**config.mk**
```make
export PLATFORM = ihp-sg13g2
export DESIGN_NAME = multicycle_control_flat
export DESIGN_NICKNAME = d
export VERILOG_FILES = /design/src/rtl/multicycle_control_if.sv /design/src/rtl/multicycle_control.sv /design/src/flat_wrapper.sv
export SDC_FILE = /design/constraint.sdc
export NUM_CORES = 1
export LEC_CHECK = 0
export ABC_AREA = 0
export BUFFER_PORTS_ARGS = -buffer_cell sg13g2_buf_2
export CELL_PAD_IN_SITES_DETAIL_PLACEMENT = 1
export CELL_PAD_IN_SITES_GLOBAL_PLACEMENT = 2
export CORE_UTILIZATION = 33
export DETAILED_ROUTE_END_ITERATION = 6
export PLACE_DENSITY = 0.89
export SYNTH_ARGS = -nofsm -noshare
export SYNTH_HDL_FRONTEND = slang
export SYNTH_SLANG_ARGS = --single-unit
export TNS_END_PERCENT = 100
```
**constraint.sdc**
```tcl
create_clock -name clk -period 1.06 [get_ports clk]
set_input_delay 0 -clock clk [delete_from_list [all_inputs] [get_ports clk]]
set_output_delay 0 -clock clk [all_outputs]
set_load 0.01 [all_outputs]
```
**src/rtl/multicycle_control_if.sv**
```systemverilog
// Control-side bundle for the multicycle datapath: instruction/zero inputs and ALU/strobe outputs.
// master = control FSM, slave = datapath/memories.
interface multicycle_control_if;
  logic [31:0] instr;
  logic        zero;
  logic [3:0]  alu_op;
  logic        alu_src;
  logic        mem_read;
  logic        mem_write;
  logic        mem_to_reg;
  logic        reg_write;
  logic        load_pc;
  logic        pc_src;
  logic [2:0]  state;

  modport master (
    input  instr, zero,
    output alu_op, alu_src, mem_read, mem_write, mem_to_reg, reg_write, load_pc, pc_src, state
  );

  modport slave (
    output instr, zero,
    input  alu_op, alu_src, mem_read, mem_write, mem_to_reg, reg_write, load_pc, pc_src, state
  );
endinterface

```
**src/rtl/multicycle_control.sv**
```systemverilog
// Multicycle RV32I-subset control FSM: IF->ID->EX->MEM(+MEM_WAIT)->WB with datapath strobes.
// Optional feature macro: MULTICYCLE_CONTROL_BNE_EN (decode BNE as branch-on-nonzero).
module multicycle_control #(
  parameter int unsigned MEM_WAIT = 0
) (
  input  logic                 clk,
  input  logic                 rst,
  multicycle_control_if.master bus
);
  typedef enum logic [2:0] {
    S_IF  = 3'd0,
    S_ID  = 3'd1,
    S_EX  = 3'd2,
    S_MEM = 3'd3,
    S_WB  = 3'd4
  } state_t;

  typedef enum logic [2:0] {
    C_NOP = 3'd0,
    C_ALU = 3'd1,
    C_LW  = 3'd2,
    C_SW  = 3'd3,
    C_BR  = 3'd4
  } cls_t;

  localparam logic [3:0] ALU_AND  = 4'b0000;
  localparam logic [3:0] ALU_OR   = 4'b0001;
  localparam logic [3:0] ALU_ADD  = 4'b0010;
  localparam logic [3:0] ALU_SUB  = 4'b0110;
  localparam logic [3:0] ALU_LESS = 4'b0100;
  localparam logic [3:0] ALU_SRL  = 4'b1000;
  localparam logic [3:0] ALU_SLL  = 4'b1001;
  localparam logic [3:0] ALU_SRA  = 4'b1100;
  localparam logic [3:0] ALU_XOR  = 4'b0101;

  localparam logic [6:0] OP_R  = 7'b0110011;
  localparam logic [6:0] OP_I  = 7'b0010011;
  localparam logic [6:0] OP_LW = 7'b0000011;
  localparam logic [6:0] OP_SW = 7'b0100011;
  localparam logic [6:0] OP_BR = 7'b1100011;

  // Returns {supported, alu_op}; f7b selects SUB only for register-register ops.
  function automatic logic [4:0] alu_map(input logic [2:0] f3, input logic f7b, input logic is_reg);
    logic [4:0] res;
    case (f3)
      3'b000:  res = {1'b1, (is_reg && f7b) ? ALU_SUB : ALU_ADD};
      3'b111:  res = {1'b1, ALU_AND};
      3'b110:  res = {1'b1, ALU_OR};
      3'b100:  res = {1'b1, ALU_XOR};
      3'b010:  res = {1'b1, ALU_LESS};
      3'b001:  res = {1'b1, ALU_SLL};
      3'b101:  res = {1'b1, f7b ? ALU_SRA : ALU_SRL};
      default: res = {1'b0, ALU_ADD};
    endcase
    return res;
  endfunction

  state_t      r_state;
  state_t      w_next;
  logic [31:0] r_ir;
  logic        r_branch;
  logic [3:0]  r_wait_cnt;
  logic [3:0]  r_alu_op;
  logic        r_alu_src;
  cls_t        r_cls;
  logic        r_bne;

  cls_t        w_dec_cls;
  logic [3:0]  w_dec_op;
  logic        w_dec_src;
  logic        w_dec_bne;
  logic [4:0]  w_map;
  logic [6:0]  w_opcode;
  logic [2:0]  w_f3;
  logic        w_f7b;
  logic        w_unused_ir;

  assign w_opcode    = r_ir[6:0];
  assign w_f3        = r_ir[14:12];
  assign w_f7b       = r_ir[30];
  // Register/immediate fields belong to the datapath, not to control.
  assign w_unused_ir = ^{r_ir[31], r_ir[29:15], r_ir[11:7]};

  // Instruction decode from the captured instruction register.
  always_comb begin
    w_dec_cls = C_NOP;
    w_dec_op  = ALU_ADD;
    w_dec_src = 1'b0;
    w_dec_bne = 1'b0;
    w_map     = 5'd0;
    case (w_opcode)
      OP_R: begin
        w_map = alu_map(w_f3, w_f7b, 1'b1);
        if (w_map[4]) begin
          w_dec_cls = C_ALU;
          w_dec_op  = w_map[3:0];
        end else begin
          w_dec_cls = C_NOP;
        end
      end
      OP_I: begin
        w_map = alu_map(w_f3, w_f7b, 1'b0);
        if (w_map[4]) begin
          w_dec_cls = C_ALU;
          w_dec_op  = w_map[3:0];
          w_dec_src = 1'b1;
        end else begin
          w_dec_cls = C_NOP;
        end
      end
      OP_LW: begin
        w_dec_cls = C_LW;
        w_dec_src = 1'b1;
      end
      OP_SW: begin
        w_dec_cls = C_SW;
        w_dec_src = 1'b1;
      end
      OP_BR: begin
        if (w_f3 == 3'b000) begin
          w_dec_cls = C_BR;
          w_dec_op  = ALU_SUB;
`ifdef MULTICYCLE_CONTROL_BNE_EN
        end else if (w_f3 == 3'b001) begin
          w_dec_cls = C_BR;
          w_dec_op  = ALU_SUB;
          w_dec_bne = 1'b1;
`endif
        end else begin
          w_dec_cls = C_NOP;
        end
      end
      default: w_dec_cls = C_NOP;
    endcase
  end

  // Next-state: fixed sequence, MEM held while the wait counter drains.
  always_comb begin
    w_next = S_IF;
    case (r_state)
      S_IF:    w_next = S_ID;
      S_ID:    w_next = S_EX;
      S_EX:    w_next = S_MEM;
      S_MEM:   w_next = (r_wait_cnt == 4'd0) ? S_WB : S_MEM;
      S_WB:    w_next = S_IF;
      default: w_next = S_IF;
    endcase
  end

  // State register.
  always_ff @(posedge clk or negedge rst) begin
    if (!rst) begin
      r_state <= S_IF;
    end else begin
      r_state <= w_next;
    end
  end

  // Instruction register, registered decode, MEM wait counter and branch flag.
  always_ff @(posedge clk or negedge rst) begin
    if (!rst) begin
      r_ir       <= 32'd0;
      r_alu_op   <= ALU_ADD;
      r_alu_src  <= 1'b0;
      r_cls      <= C_NOP;
      r_bne      <= 1'b0;
      r_wait_cnt <= 4'd0;
      r_branch   <= 1'b0;
    end else begin
      if (r_state == S_IF) begin
        r_ir <= bus.instr;
      end
      if (r_state == S_ID) begin
        r_alu_op  <= w_dec_op;
        r_alu_src <= w_dec_src;
        r_cls     <= w_dec_cls;
        r_bne     <= w_dec_bne;
      end
      if (r_state == S_EX) begin
        r_wait_cnt <= 4'(MEM_WAIT);
      end else if (r_state == S_MEM && r_wait_cnt != 4'd0) begin
        r_wait_cnt <= r_wait_cnt - 4'd1;
      end
      if (r_state == S_IF) begin
        r_branch <= 1'b0;
      end else if (r_state == S_EX && r_cls == C_BR) begin
        r_branch <= r_bne ? ~bus.zero : bus.zero;
      end
    end
  end

  // Strobes decoded from current state and the registered instruction class.
  always_comb begin
    bus.alu_op     = r_alu_op;
    bus.alu_src    = r_alu_src;
    bus.state      = r_state;
    bus.mem_read   = (r_state == S_MEM) && (r_cls == C_LW);
    bus.mem_write  = (r_state == S_MEM) && (r_cls == C_SW);
    bus.mem_to_reg = (r_cls == C_LW) && ((r_state == S_MEM) || (r_state == S_WB));
    bus.reg_write  = (r_state == S_WB) && ((r_cls == C_ALU) || (r_cls == C_LW));
    bus.load_pc    = (r_state == S_WB);
    bus.pc_src     = (r_state == S_WB) && r_branch;
  end
endmodule
```
**src/flat_wrapper.sv**
```systemverilog
// flat-port wrapper written by rule: the top's interface ports become plain ports
module multicycle_control_flat 
#(
  parameter int unsigned MEM_WAIT = 0
)
  (clk, rst, bus_instr, bus_zero, bus_alu_op, bus_alu_src, bus_mem_read, bus_mem_write, bus_mem_to_reg, bus_reg_write, bus_load_pc, bus_pc_src, bus_state);
  multicycle_control_if bus_i ();
  input  logic clk;
  input  logic rst;
  input wire logic [$bits(bus_i.instr)-1:0] bus_instr;
  input wire logic [$bits(bus_i.zero)-1:0] bus_zero;
  output wire logic [$bits(bus_i.alu_op)-1:0] bus_alu_op;
  output wire logic [$bits(bus_i.alu_src)-1:0] bus_alu_src;
  output wire logic [$bits(bus_i.mem_read)-1:0] bus_mem_read;
  output wire logic [$bits(bus_i.mem_write)-1:0] bus_mem_write;
  output wire logic [$bits(bus_i.mem_to_reg)-1:0] bus_mem_to_reg;
  output wire logic [$bits(bus_i.reg_write)-1:0] bus_reg_write;
  output wire logic [$bits(bus_i.load_pc)-1:0] bus_load_pc;
  output wire logic [$bits(bus_i.pc_src)-1:0] bus_pc_src;
  output wire logic [$bits(bus_i.state)-1:0] bus_state;
  assign bus_i.instr = bus_instr;
  assign bus_i.zero = bus_zero;
  assign bus_alu_op = bus_i.alu_op;
  assign bus_alu_src = bus_i.alu_src;
  assign bus_mem_read = bus_i.mem_read;
  assign bus_mem_write = bus_i.mem_write;
  assign bus_mem_to_reg = bus_i.mem_to_reg;
  assign bus_reg_write = bus_i.reg_write;
  assign bus_load_pc = bus_i.load_pc;
  assign bus_pc_src = bus_i.pc_src;
  assign bus_state = bus_i.state;
  multicycle_control #(.MEM_WAIT(MEM_WAIT)) u_core (.clk(clk), .rst(rst), .bus(bus_i));
endmodule
```
* Word-level counts from Yosys, hierarchy flattened
Index checks and enable logic that the tools add are counted.
** Cells by class
- $add $sub $neg :: 1
- Mux-type cells :: 22
- Reduce and logical (&&, ||, !) cells :: 16
- Equality and inequality tests :: 19
** Operators with widths (count)
- 5-bit one-hot mux with 7 select lines :: 2
- 3-bit equality test, second input constant :: 6
- 4-bit two-way mux :: 4
- 3-bit by 2-bit equality test with 1-bit output, second input constant :: 5
- 3-bit two-way mux :: 5
- 3-bit one-hot mux with 5 select lines :: 1
- 7-bit by 6-bit equality test with 1-bit output, second input constant :: 2
- 3-bit one-hot mux with 4 select lines :: 1
- 4-bit one-hot mux with 3 select lines :: 1
- 5-bit two-way mux :: 2
- 3-bit by 1-bit equality test with 1-bit output, second input constant :: 3
- 7-bit by 2-bit equality test with 1-bit output, second input constant :: 1
- 7-bit by 5-bit equality test with 1-bit output, second input constant :: 1
- 7-bit equality test, second input constant :: 1
- 1-bit logical AND :: 7
- 3-bit logical NOT :: 2
- 1-bit two-way mux :: 5
- 4-bit logical NOT :: 1
- 2-bit nonzero test :: 2
- 4-bit nonzero test :: 1
- 4-bit by 1-bit subtractor with 4-bit output, second input constant :: 1
- 1-bit logical OR :: 2
- 1-bit one-hot mux with 2 select lines :: 1
- 2-bit OR reduction :: 1
** Storage, ports and cells
- Register bits after elaboration :: 47
- Bits of input ports :: 35
- Logic and storage cells :: 65
- Output and inout bits :: 14

* Depth between registers and ports, before layout
Gate-level depths: netlist of the first run.
- Word-level depth :: 5
- Depth in mapped cells :: 7
- Depth with buffers taken out :: 4

* Worst setup path before layout of the first run
Ideal clock, no wire load.
- Kind :: register to register
- Start point :: register u_core.r_state[0] (netlist: u_core.bus.state[0])
- End point :: register u_core.r_ir[2]
- Stages on the path, launching flop included :: 5
- Slack :: 191 ps
- Library setup time :: 122 ps
- Arrival time :: 747 ps
- Path buffers :: 2
- Cell sequence :: dfrbpq_1 -> buf_8 -> nor3_2 -> buf_8 -> mux2_1
** Between the ends
- Cells in the longest elaborated chain, start to end :: 1
** RTL lines
- start: declaration :: line multicycle_control.sv:58 : state_t r_state;
- start signal: assignment :: line multicycle_control.sv:155 : r_state <= w_next;
- 3-bit logical NOT :: line multicycle_control.sv:170 : if (r_state == S_IF) begin
- end signal: assignment :: line multicycle_control.sv:171 : r_ir <= bus.instr;
- end: declaration :: line multicycle_control.sv:60 : logic [31:0] r_ir;
Every way passes these cells.
A chain may end at the register's enable or synchronous reset.

* Final worst setup path of the first run
- Start point :: register u_core.r_state[1] (netlist: u_core.bus.state[1])
- End point :: output port bus_mem_write
** Between the ends
- Cells in the longest elaborated chain, start to end :: 2
** RTL lines
- 3-bit by 2-bit equality test with 1-bit output :: line multicycle_control.sv:198 : bus.mem_write = (r_state == S_MEM) && (r_cls == C_SW);
- 1-bit logical AND :: line multicycle_control.sv:198
- end: declaration :: line flat_wrapper.sv:15 : output wire logic [$bits(bus_i.mem_write)-1:0] bus_mem_write;
Every way passes these cells.

==> results of run 1 <==
## per-stage QoR
step / hold WS, ps / util / area [um2]
finish: 41.7 / 0.414 / 2980
global route: 47.7 / 0.414 / 2980
CTS: 1.02 / 0.406 / 2920
detailed placement: 170 / 0.376 / 2700
global placement: 163 / 0.376 / 2700
floorplan: 95.6 / - / 2480
## worst paths after layout
| kind | startpoint | end | slack [ps] | cells after the start |
|---|---|---|---|---|
| worst max-delay path | u_core.bus.state[1] | bus_mem_write | 90 | 5 |
| worst min-delay path | rst | u_core.bus.alu_op[3] | 40 | 1 |
| worst max register to register | u_core.bus.state[2] | u_core.r_wait_cnt[2] | 100 | 5 |
| worst min register to register | u_core.bus.alu_op[0] | u_core.bus.alu_op[0] | 290 | 2 |
| max in group asynchronous | rst | u_core.r_branch | 710 | 2 |
| min in group clk | bus_zero | u_core.r_branch | 90 | 4 |
## logic make-up (layout without fill, tap and decap cells)
family / after synthesis / after routing
muxes: 11 / 11
AOI/OAI and AO/OA: 29 / 29
and+or+nand+nor: 48 / 48
buffers and inverters: 19 / 69
DFF: 27 / 27
xor gates and xnor gates: 2 / 2
## registers in the layout (all words and copies together) (netlist names)
name	cells
u_core.bus.alu_src	1
u_core.bus.state	3
u_core.r_wait_cnt	4
u_core.bus.alu_op	4
u_core.r_branch	1
u_core.r_cls	3
u_core.r_ir	11
## worst max-delay path, stage by stage (launching register included)
cell      delay [ps]
dfrbpq_2         230
inv_1             90
nor2_2            80
nand2_2          100
nor4_1           130
buf_2            120
## cells in the mapped netlist (all sizes together) (2+ instances only)
| library cell | n | area, um2 |
|---|---|---|
| nand2 | 11 | 83.5 |
| nor4 | 6 | 87.1 |
| a21o | 2 | 25.4 |
| nand3b | 2 | 25.4 |
| nand3 | 5 | 45.4 |
| buf | 6 | 109 |
| or2 | 3 | 27.2 |
| a22oi | 3 | 32.5 |
| nor3 | 5 | 52.6 |
| a21oi | 8 | 72.6 |
| inv | 13 | 70.8 |
| dfrbpq | 27 | 1320 |
| o21ai | 15 | 136 |
| nor2 | 8 | 58.1 |
| mux2 | 11 | 205 |
| nand2b | 5 | 45.4 |
## cells in the final DEF, fill, tap and decap left out
master,netlist,layout
buf_2,1,28
dfrbpq_1,27,26
o21ai_1,15,15
inv_1,13,14
dlygate4sd3_1,0,11
buf_1,0,10
nand2_1,10,9
a21oi_1,8,8
mux2_1,8,8
nor2_1,8,7
buf_4,2,6
nand3_1,5,5
nand2b_1,5,5
nor4_1,4,4
nor3_1,4,4
or2_1,3,3
a22oi_1,3,3
mux2_2,3,3
nand2_2,1,2
nor4_2,2,2
a21o_1,2,2
nand3b_1,2,2
nor2_2,0,1
or3_1,1,1
xnor2_1,1,1
xor2_1,1,1
nor3_2,1,1
or4_1,1,1
a221oi_1,1,1
nor2b_1,1,1
dfrbpq_2,0,1
## power groups by stage
| stage | combinational (mW) | sequential [mW] | clock [mW] |
|---|---|---|---|
| finish | 0.0899 | 1.39 | 0.380 |
| global route | 0.0986 | 1.39 | 0.434 |
| global placement | 0.0634 | 1.41 | 0 |
| detailed placement | 0.0662 | 1.41 | 0 |
| floorplan | 0.0322 | 1.41 | 0 |
| CTS | 0.0840 | 1.39 | 0.396 |
## what timing repair did
action	in CTS	in global routing
setup buffers	0	1
hold buffers	8	3
endpoints found under the hold margin	8	3
pin swaps	0	1
resized for setup	2	2
endpoints found under the setup margin	1	3
## cell type report
cell class,count,area [um2],share of cell area
Clock inverter,1,5.44,0.00183
Multi-Input combinational cell,90,983,0.330
Timing Repair Buffer,50,521,0.175
Inverter,13,70.8,0.0238
Clock buffer,5,72.6,0.0244
Sequential cell,27,1320,0.445
## metal layers
layer / routed length, um / vias up / global-route usage
Metal4: 8 / 0 / 0
Metal5: 0 / - / 0
Metal3: 1890 / 2 / 0.0657
Metal2: 2410 / 469 / 0.110
Metal1: - / 594 / -
==> run_results.csv, run 1 <==
group,metric,value,unit
job,drv_cap,0,
layout,areaGrowthSynthToFinish,20.1,%
synthesis,syn-num-nets,171,
pwr,sw_frac_of_total,0.135,
layout,drive_gt1_frac,0.237,
pwr,netSwitchingPower,0.252,mW
setup_path,cp_max_fo,7,
grt,antenna_found_initial,0,
layout,final_nets,222,
timing,drv_slew,0,
cts,clk_pin_slew,50,ps
floorplanning,core,7190,um2
timing,max_freq,1.04,GHz
synthesis,syn_inst,136,
pwr,leakagePower,261,nW
timing,rsz0062_at_grt,"no",
grt,grt_start_max_net_pins,9,
cts,cts_max_path_buffers,2,
pwr,p_comb_frac,0.048,
placement,io_buffers,27,
grt,grt_pass1_wl,7.04,mm
routing,vias_per_cell,5.73,
pwr,p_seq_frac,0.748,
timing,finalHoldViolCount,0,
setup_path,worstPathRequired,1060,ps
timing,setup_tns,0,ps
timing,worstMarginPinSlew,248,ps
timing,drv_fanout,0,
cts,cts_max_level,2,
routing,vias,1065,
floorplanning,start_util,0.345,
synthesis,ys_ff_latch,27,
timing,setup_viol,0,
worst_hold_path,hold_class,"in2async",
routing,drt-total-wl,4.31,mm
floorplanning,taps,0,
pwr,ir_drop,8.71,mV
grt,grt_util_all_layers,0.0426,
synthesis,synth_flop_cell,"dfrbpq_1",
routing,dr.pass1.iters,4,
synthesis,ys_warn_count,1,
pwr,power_density,626,nW/um2
timing,worst_slack,94.0,ps
layout,fin_cells,186,
pwr,total_power,1.86,mW
routing,ant_nets,0,
floorplanning,die_w,122,um
synthesis,synth_mux_area_frac,0.0827,
timing,relSlewSlack,0.901,
cts,cts_tree,"built",
cts,cts_buffers,5,
synthesis,synth_xor_xnor_area_share,0.0117,
routing,drc_errors,0,
timing,final.min_clock_period,966,ps
floorplanning,num_rows,22,
synthesis,seq_area_frac_synth,0.534,
setup_path,start_kind,"flip-flop",
floorplanning,design.die.area,14800,um2
grt,grt_pass1_vias,1152,
cts,root_buffer,"buf_4",
placement,place.gp.congestion,0.491,
pwr,intPower,1.61,mW
synthesis,synth_cell_types,28,
placement,post-dp-hpwl,3.48,mm
setup_path,endpoint_kind,"primary output",
run_status,outcome,"finished, final reports clean",
routing,dr.first_iter.drc_count,43,
synthesis,synth_comb_area_leader,"simple AND/OR/NAND/NOR gates",
floorplanning,io_pins,49,
grt,grt.overflow.total,0,
cts,cts.sinks,27,
synthesis,postSynthAreaPerCell,18.2,um2
synthesis,syn_area,2480,um2
placement,placed_cells,168,
setup_path,path_class,"reg2out",
cts,clock_latency,200,ps
layout,n_antenna_cell,0,
placement,dp_slack,120,ps
timing,finalCritPeriodShare,0.911,
layout,filler_cell_count,504,
floorplanning,fp.dieH,122,um
routing,post_drt_wl_per_cell,23.2,um
setup_path,crit_arrival,970,ps
synthesis,synth-compound-area-share,0.113,
timing,finClkSkew,4.85,ps
synthesis,synthSimpleGateAreaFrac,0.186,
pwr,p_clk_frac,0.204,
(Power assumes the default switching activity.)
==> run 2, diff against run 1 <==
--- a/config.mk
+++ b/config.mk
@@ -10,8 +10,10 @@
 export CELL_PAD_IN_SITES_DETAIL_PLACEMENT = 1
 export CELL_PAD_IN_SITES_GLOBAL_PLACEMENT = 2
 export CORE_UTILIZATION = 33
+export CTS_CLUSTER_SIZE = 6
 export DETAILED_ROUTE_END_ITERATION = 6
 export PLACE_DENSITY = 0.89
+export RECOVER_POWER = 100
 export SYNTH_ARGS = -nofsm -noshare
 export SYNTH_HDL_FRONTEND = slang
 export SYNTH_SLANG_ARGS = --single-unit
==> run 2 against run 1 <==
Maximum frequency up 0.18%. Largest power group unchanged. Die area unchanged. Combinational power is 0.9% lower.
==> run_results.csv, run 2 (synthesis gave the netlist of run 1 again) <==
group,metric,value,unit
run_status,outcome,"finished, final reports clean",
pwr,ir_drop,8.71,mV
worst_hold_path,hold_class,"in2reg",
grt,grt_pass1_vias,1152,
layout,areaGrowthSynthToFinish,19.4,%
routing,dr.first_iter.drc_count,51,
placement,place.gp.congestion,0.491,
timing,drv_slew,0,
cts,cts_max_level,2,
setup_path,path_class,"reg2out",
timing,rsz0062_at_grt,"no",
timing,setup_viol,0,
timing,final.min_clock_period,964,ps
grt,antenna_found_initial,0,
timing,finalCritPeriodShare,0.910,
grt,grt_util_all_layers,0.0426,
routing,drc_errors,0,
placement,io_buffers,27,
layout,final_nets,222,
floorplanning,design.die.area,14800,um2
floorplanning,die_w,122,um
layout,n_antenna_cell,0,
pwr,leakagePower,261,nW
floorplanning,io_pins,49,
timing,worstMarginPinSlew,248,ps
setup_path,crit_arrival,960,ps
setup_path,cp_max_fo,5,
layout,largest-register,"u_core.r_ir",
routing,vias_per_cell,5.75,
timing,max_freq,1.04,GHz
setup_path,start_kind,"flip-flop",
layout,largest_register_ffs,11,
timing,relSlewSlack,0.901,
routing,vias,1070,
routing,ant_nets,0,
setup_path,worstPathRequired,1060,ps
job,drv_cap,0,
grt,grt_start_max_net_pins,9,
timing,drv_fanout,0,
routing,dr.pass1.iters,4,
cts,clk_pin_slew,50,ps
pwr,power_density,630,nW/um2
cts,cts_max_path_buffers,2,
floorplanning,taps,0,
floorplanning,core,7190,um2
timing,finClkSkew,4.85,ps
placement,post-dp-hpwl,3.48,mm
timing,finalHoldViolCount,0,
floorplanning,start_util,0.345,
floorplanning,num_rows,22,
routing,post_drt_wl_per_cell,23.1,um
floorplanning,fp.dieH,122,um
cts,clock_latency,200,ps
grt,grt.overflow.total,0,
timing,worst_slack,95.7,ps
setup_path,endpoint_kind,"primary output",
cts,cts.sinks,27,
timing,setup_tns,0,ps
layout,layout_commonest_cell,"dfrbpq_1",
layout,drive_gt1_frac,0.183,
cts,cts_tree,"built",
grt,grt_pass1_wl,7.04,mm
placement,dp_slack,120,ps
routing,drt-total-wl,4.30,mm
cts,root_buffer,"buf_4",
layout,mostFrequentLayoutCells,"dfrbpq_1, buf_1, buf_2",
cts,cts_buffers,5,
==> run 2: layout make-up <==
class | count | area, um2
clock buffer | 5 | 72.6
clock inverter | 1 | 5.44
fill | 505 | 4230
inverter | 13 | 70.8
multi-input combinational | 90 | 983
sequential | 27 | 1320
timing repair buffer | 50 | 503
==> run 2: critical path, cell delays in order (launching register included) <==
cell and delay [ps]:
dfrbpq_1 250, buf_2 130, nand3_1 140, buf_1 110, nor2_1 50, buf_1 90
==> run 2: layer usage <==
layer / share of wire / up-vias / wire [um] / global-route usage
Metal5: 0 / - / 0 / 0
Metal4: 0.0019 / 0 / 8 / 0
Metal3: 0.44 / 2 / 1900 / 0.0657
Metal2: 0.56 / 474 / 2390 / 0.110
Metal1: - / 594 / - / -
==> run 2: path summary, 6_finish.rpt <==
kind                                 startpoint              endpoint  slack [ps]  cells past startpoint
setup / recovery            u_core.bus.state[2]            bus_pc_src         100                      5
setup reg to reg            u_core.bus.state[2]  u_core.r_wait_cnt[2]         100                      5
max in group asynchronous                   rst       u_core.r_branch         630                      2
hold / removal                         bus_zero       u_core.r_branch          90                      4
min in group asynchronous                   rst  u_core.bus.alu_op[3]         120                      1
hold reg to reg            u_core.bus.alu_op[0]  u_core.bus.alu_op[0]         290                      2
==> run 2: metrics by stage <==
step / cell area, um2 / power, mW / util / hold slack [ps] / cells
6_report: 2960 / 1.86 / 0.412 / 93.4 / 186
4_1_cts: 2920 / 1.87 / 0.406 / 1.02 / 182
2_1_floorplan: 2480 / 1.44 / - / 95.6 / 136
5_1_grt: 2960 / 1.93 / 0.412 / 105 / 186
3_3_place_gp: 2700 / 1.47 / 0.376 / 163 / 168
3_5_place_dp: 2700 / 1.48 / 0.376 / 170 / 168
==> run 2: repair_timing <==
| action | CTS | global route |
|---|---|---|
| resized for setup | 2 | 2 |
| pin swaps | 0 | 1 |
| hold buffers | 8 | 3 |
| hold endpoints to repair | 8 | 3 |
| gates cloned | 0 | 0 |
| endpoints found under the setup margin | 1 | 3 |
| setup buffers | 0 | 1 |
==> run 2: power by group <==
group	switching [mW]	internal [mW]	total (mW)
Clock	0.203	0.177	0.380
Combinational	0.0330	0.0561	0.0891
Sequential	0.0163	1.38	1.39
Total	0.252	1.61	1.86
==> run 3, diff against run 2 <==
--- a/config.mk
+++ b/config.mk
@@ -7,13 +7,12 @@
 export LEC_CHECK = 0
 export ABC_AREA = 0
 export BUFFER_PORTS_ARGS = -buffer_cell sg13g2_buf_2
-export CELL_PAD_IN_SITES_DETAIL_PLACEMENT = 1
-export CELL_PAD_IN_SITES_GLOBAL_PLACEMENT = 2
-export CORE_UTILIZATION = 33
+export CORE_UTILIZATION = 51
 export CTS_CLUSTER_SIZE = 6
 export DETAILED_ROUTE_END_ITERATION = 6
-export PLACE_DENSITY = 0.89
+export PLACE_DENSITY = 0.9
 export RECOVER_POWER = 100
+export SETUP_SLACK_MARGIN = 0.1
 export SYNTH_ARGS = -nofsm -noshare
 export SYNTH_HDL_FRONTEND = slang
 export SYNTH_SLANG_ARGS = --single-unit
==> run 3 against run 2 <==
Power shrank 5.1%. Clock skew up 3.2 ps. Clock power decreased by 23%. Largest power group unchanged. Flip-flop and latch count unchanged.
==> run_results.csv, run 3 (synthesis gave the netlist of run 1 again) <==
group,metric,value,unit
layout,n_antenna_cell,0,
layout,final_nets,227,
grt,grt_pass1_wl,6.94,mm
grt,grt.overflow.total,0,
routing,vias,1126,
timing,worstMarginPinSlew,235,ps
cts,cts_max_path_buffers,2,
timing,drv_slew,0,
layout,largest-register,"u_core.r_ir",
placement,place.gp.congestion,0.508,
grt,antenna_found_initial,0,
timing,setup_viol,0,
floorplanning,core,4700,um2
timing,max_freq,1.06,GHz
floorplanning,design.die.area,11000,um2
cts,cts.sinks,27,
routing,dr.first_iter.drc_count,63,
floorplanning,taps,0,
setup_path,r2r-start,"u_core.bus.state[2]",
layout,layout_commonest_cell,"buf_2",
pwr,leakagePower,124,nW
cts,clock_latency,200,ps
setup_path,worstPathRequired,1140,ps
timing,finalCritPeriodShare,0.890,
setup_path,crit_arrival,1020,ps
floorplanning,io_pins,49,
placement,post-dp-hpwl,3.24,mm
cts,cts_tree,"built",
timing,drv_fanout,0,
layout,filler_cell_count,232,
grt,grt_pass1_vias,1098,
routing,drt-total-wl,4.34,mm
routing,drc_errors,0,
layout,drive_gt1_frac,0.230,
routing,vias_per_cell,5.90,
placement,io_buffers,27,
grt,grt_start_max_net_pins,9,
setup_path,endpoint_kind,"flip-flop",
floorplanning,die_w,105,um
routing,dr.pass1.iters,4,
worst_hold_path,hold_class,"in2reg",
cts,clk_pin_slew,70,ps
timing,rsz0062_at_grt,"no",
timing,finClkSkew,8.04,ps
cts,cts_max_level,2,
layout,largest_register_ffs,11,
grt,grt_util_all_layers,0.0585,
floorplanning,num_rows,18,
floorplanning,fp.dieH,105,um
cts,cts_buffers,5,
routing,ant_nets,0,
layout,mostFrequentLayoutCells,"buf_2, dfrbpq_1, buf_1",
setup_path,path_class,"reg2reg",
job,drv_cap,0,
layout,areaGrowthSynthToFinish,21.0,%
cts,root_buffer,"buf_2",
timing,setup_tns,0,ps
timing,finalHoldViolCount,0,
worst_hold_path,min_from,"bus_zero",
run_status,outcome,"finished, final reports clean",
timing,relSlewSlack,0.906,
timing,final.min_clock_period,943,ps
setup_path,start_kind,"flip-flop",
pwr,ir_drop,3.49,mV
setup_path,crit_start,"u_core.bus.state[2]",
setup_path,cp_max_fo,6,
pwr,power_density,589,nW/um2
timing,holdWs,58.4,ps
floorplanning,start_util,0.527,
routing,post_drt_wl_per_cell,22.7,um
-- run 3: worst max-delay path, cell delays in order (launching register included) --
cell      delay [ps]
dfrbpq_1         260
buf_1            130
nand2b_2         160
nor2_2            80
a22oi_1           80
o21ai_1          110
-- run 3: repair_timing --
| item | 4_1_cts | 5_1_grt |
|---|---|---|
| hold endpoints to repair | 11 | 0 |
| gates resized for setup | 2 | 12 |
| hold buffers | 11 | 0 |
| endpoints found under the setup margin | 4 | 18 |
| setup buffers | 1 | 3 |
| pin swaps | 1 | 4 |
-- run 3: final timing paths --
check | endpoint | slack, ps | depth (start not counted)
setup / recovery | u_core.r_wait_cnt[1] | 120 | 5
hold / removal | u_core.r_branch | 60 | 4
setup reg to reg | u_core.r_wait_cnt[1] | 120 | 5
hold reg to reg | u_core.bus.alu_op[1] | 290 | 2
max in group asynchronous | u_core.bus.alu_op[3] | 680 | 2
min in group asynchronous | u_core.r_ir[4] | 90 | 1
-- run 3: final cells by class --
cell class	instances	area (um2)	area share
clock buffers	5	45.4	0.0151
clock inverters	1	5.44	0.00181
inverters	13	78.0	0.0260
multi-input cells	90	1000	0.335
flip-flops and latches	27	1330	0.442
repair buffers	55	541	0.180
-- run 3: power breakdown --
group	switching (mW)	total [mW]	internal, mW
clock	0.193	0.291	0.0977
sequential	0.0159	1.39	1.37
combinational	0.0342	0.0911	0.0568
-- run 3: routing by layer --
metal   track usage  routed length (um)
Metal5            0                   5
Metal4      0.00406                 229
Metal3       0.0815                1690
Metal2        0.160                2410
-- run 3: stage by stage --
| stage | instance area, um2 | worst slack [ps] | utilization | power, mW | std cells |
|---|---|---|---|---|---|
| 6_report | 3000 | 117 | 0.638 | 1.77 | 191 |
| 5_1_grt | 3000 | 42.6 | 0.638 | 1.82 | 191 |
| 4_1_cts | 2960 | 93.3 | 0.628 | 1.77 | 188 |
| 3_5_place_dp | 2710 | 150 | 0.576 | 1.48 | 170 |
| 3_3_place_gp | 2710 | 203 | 0.576 | 1.47 | 170 |
| 2_1_floorplan | 2480 | 191 | - | 1.44 | 136 |
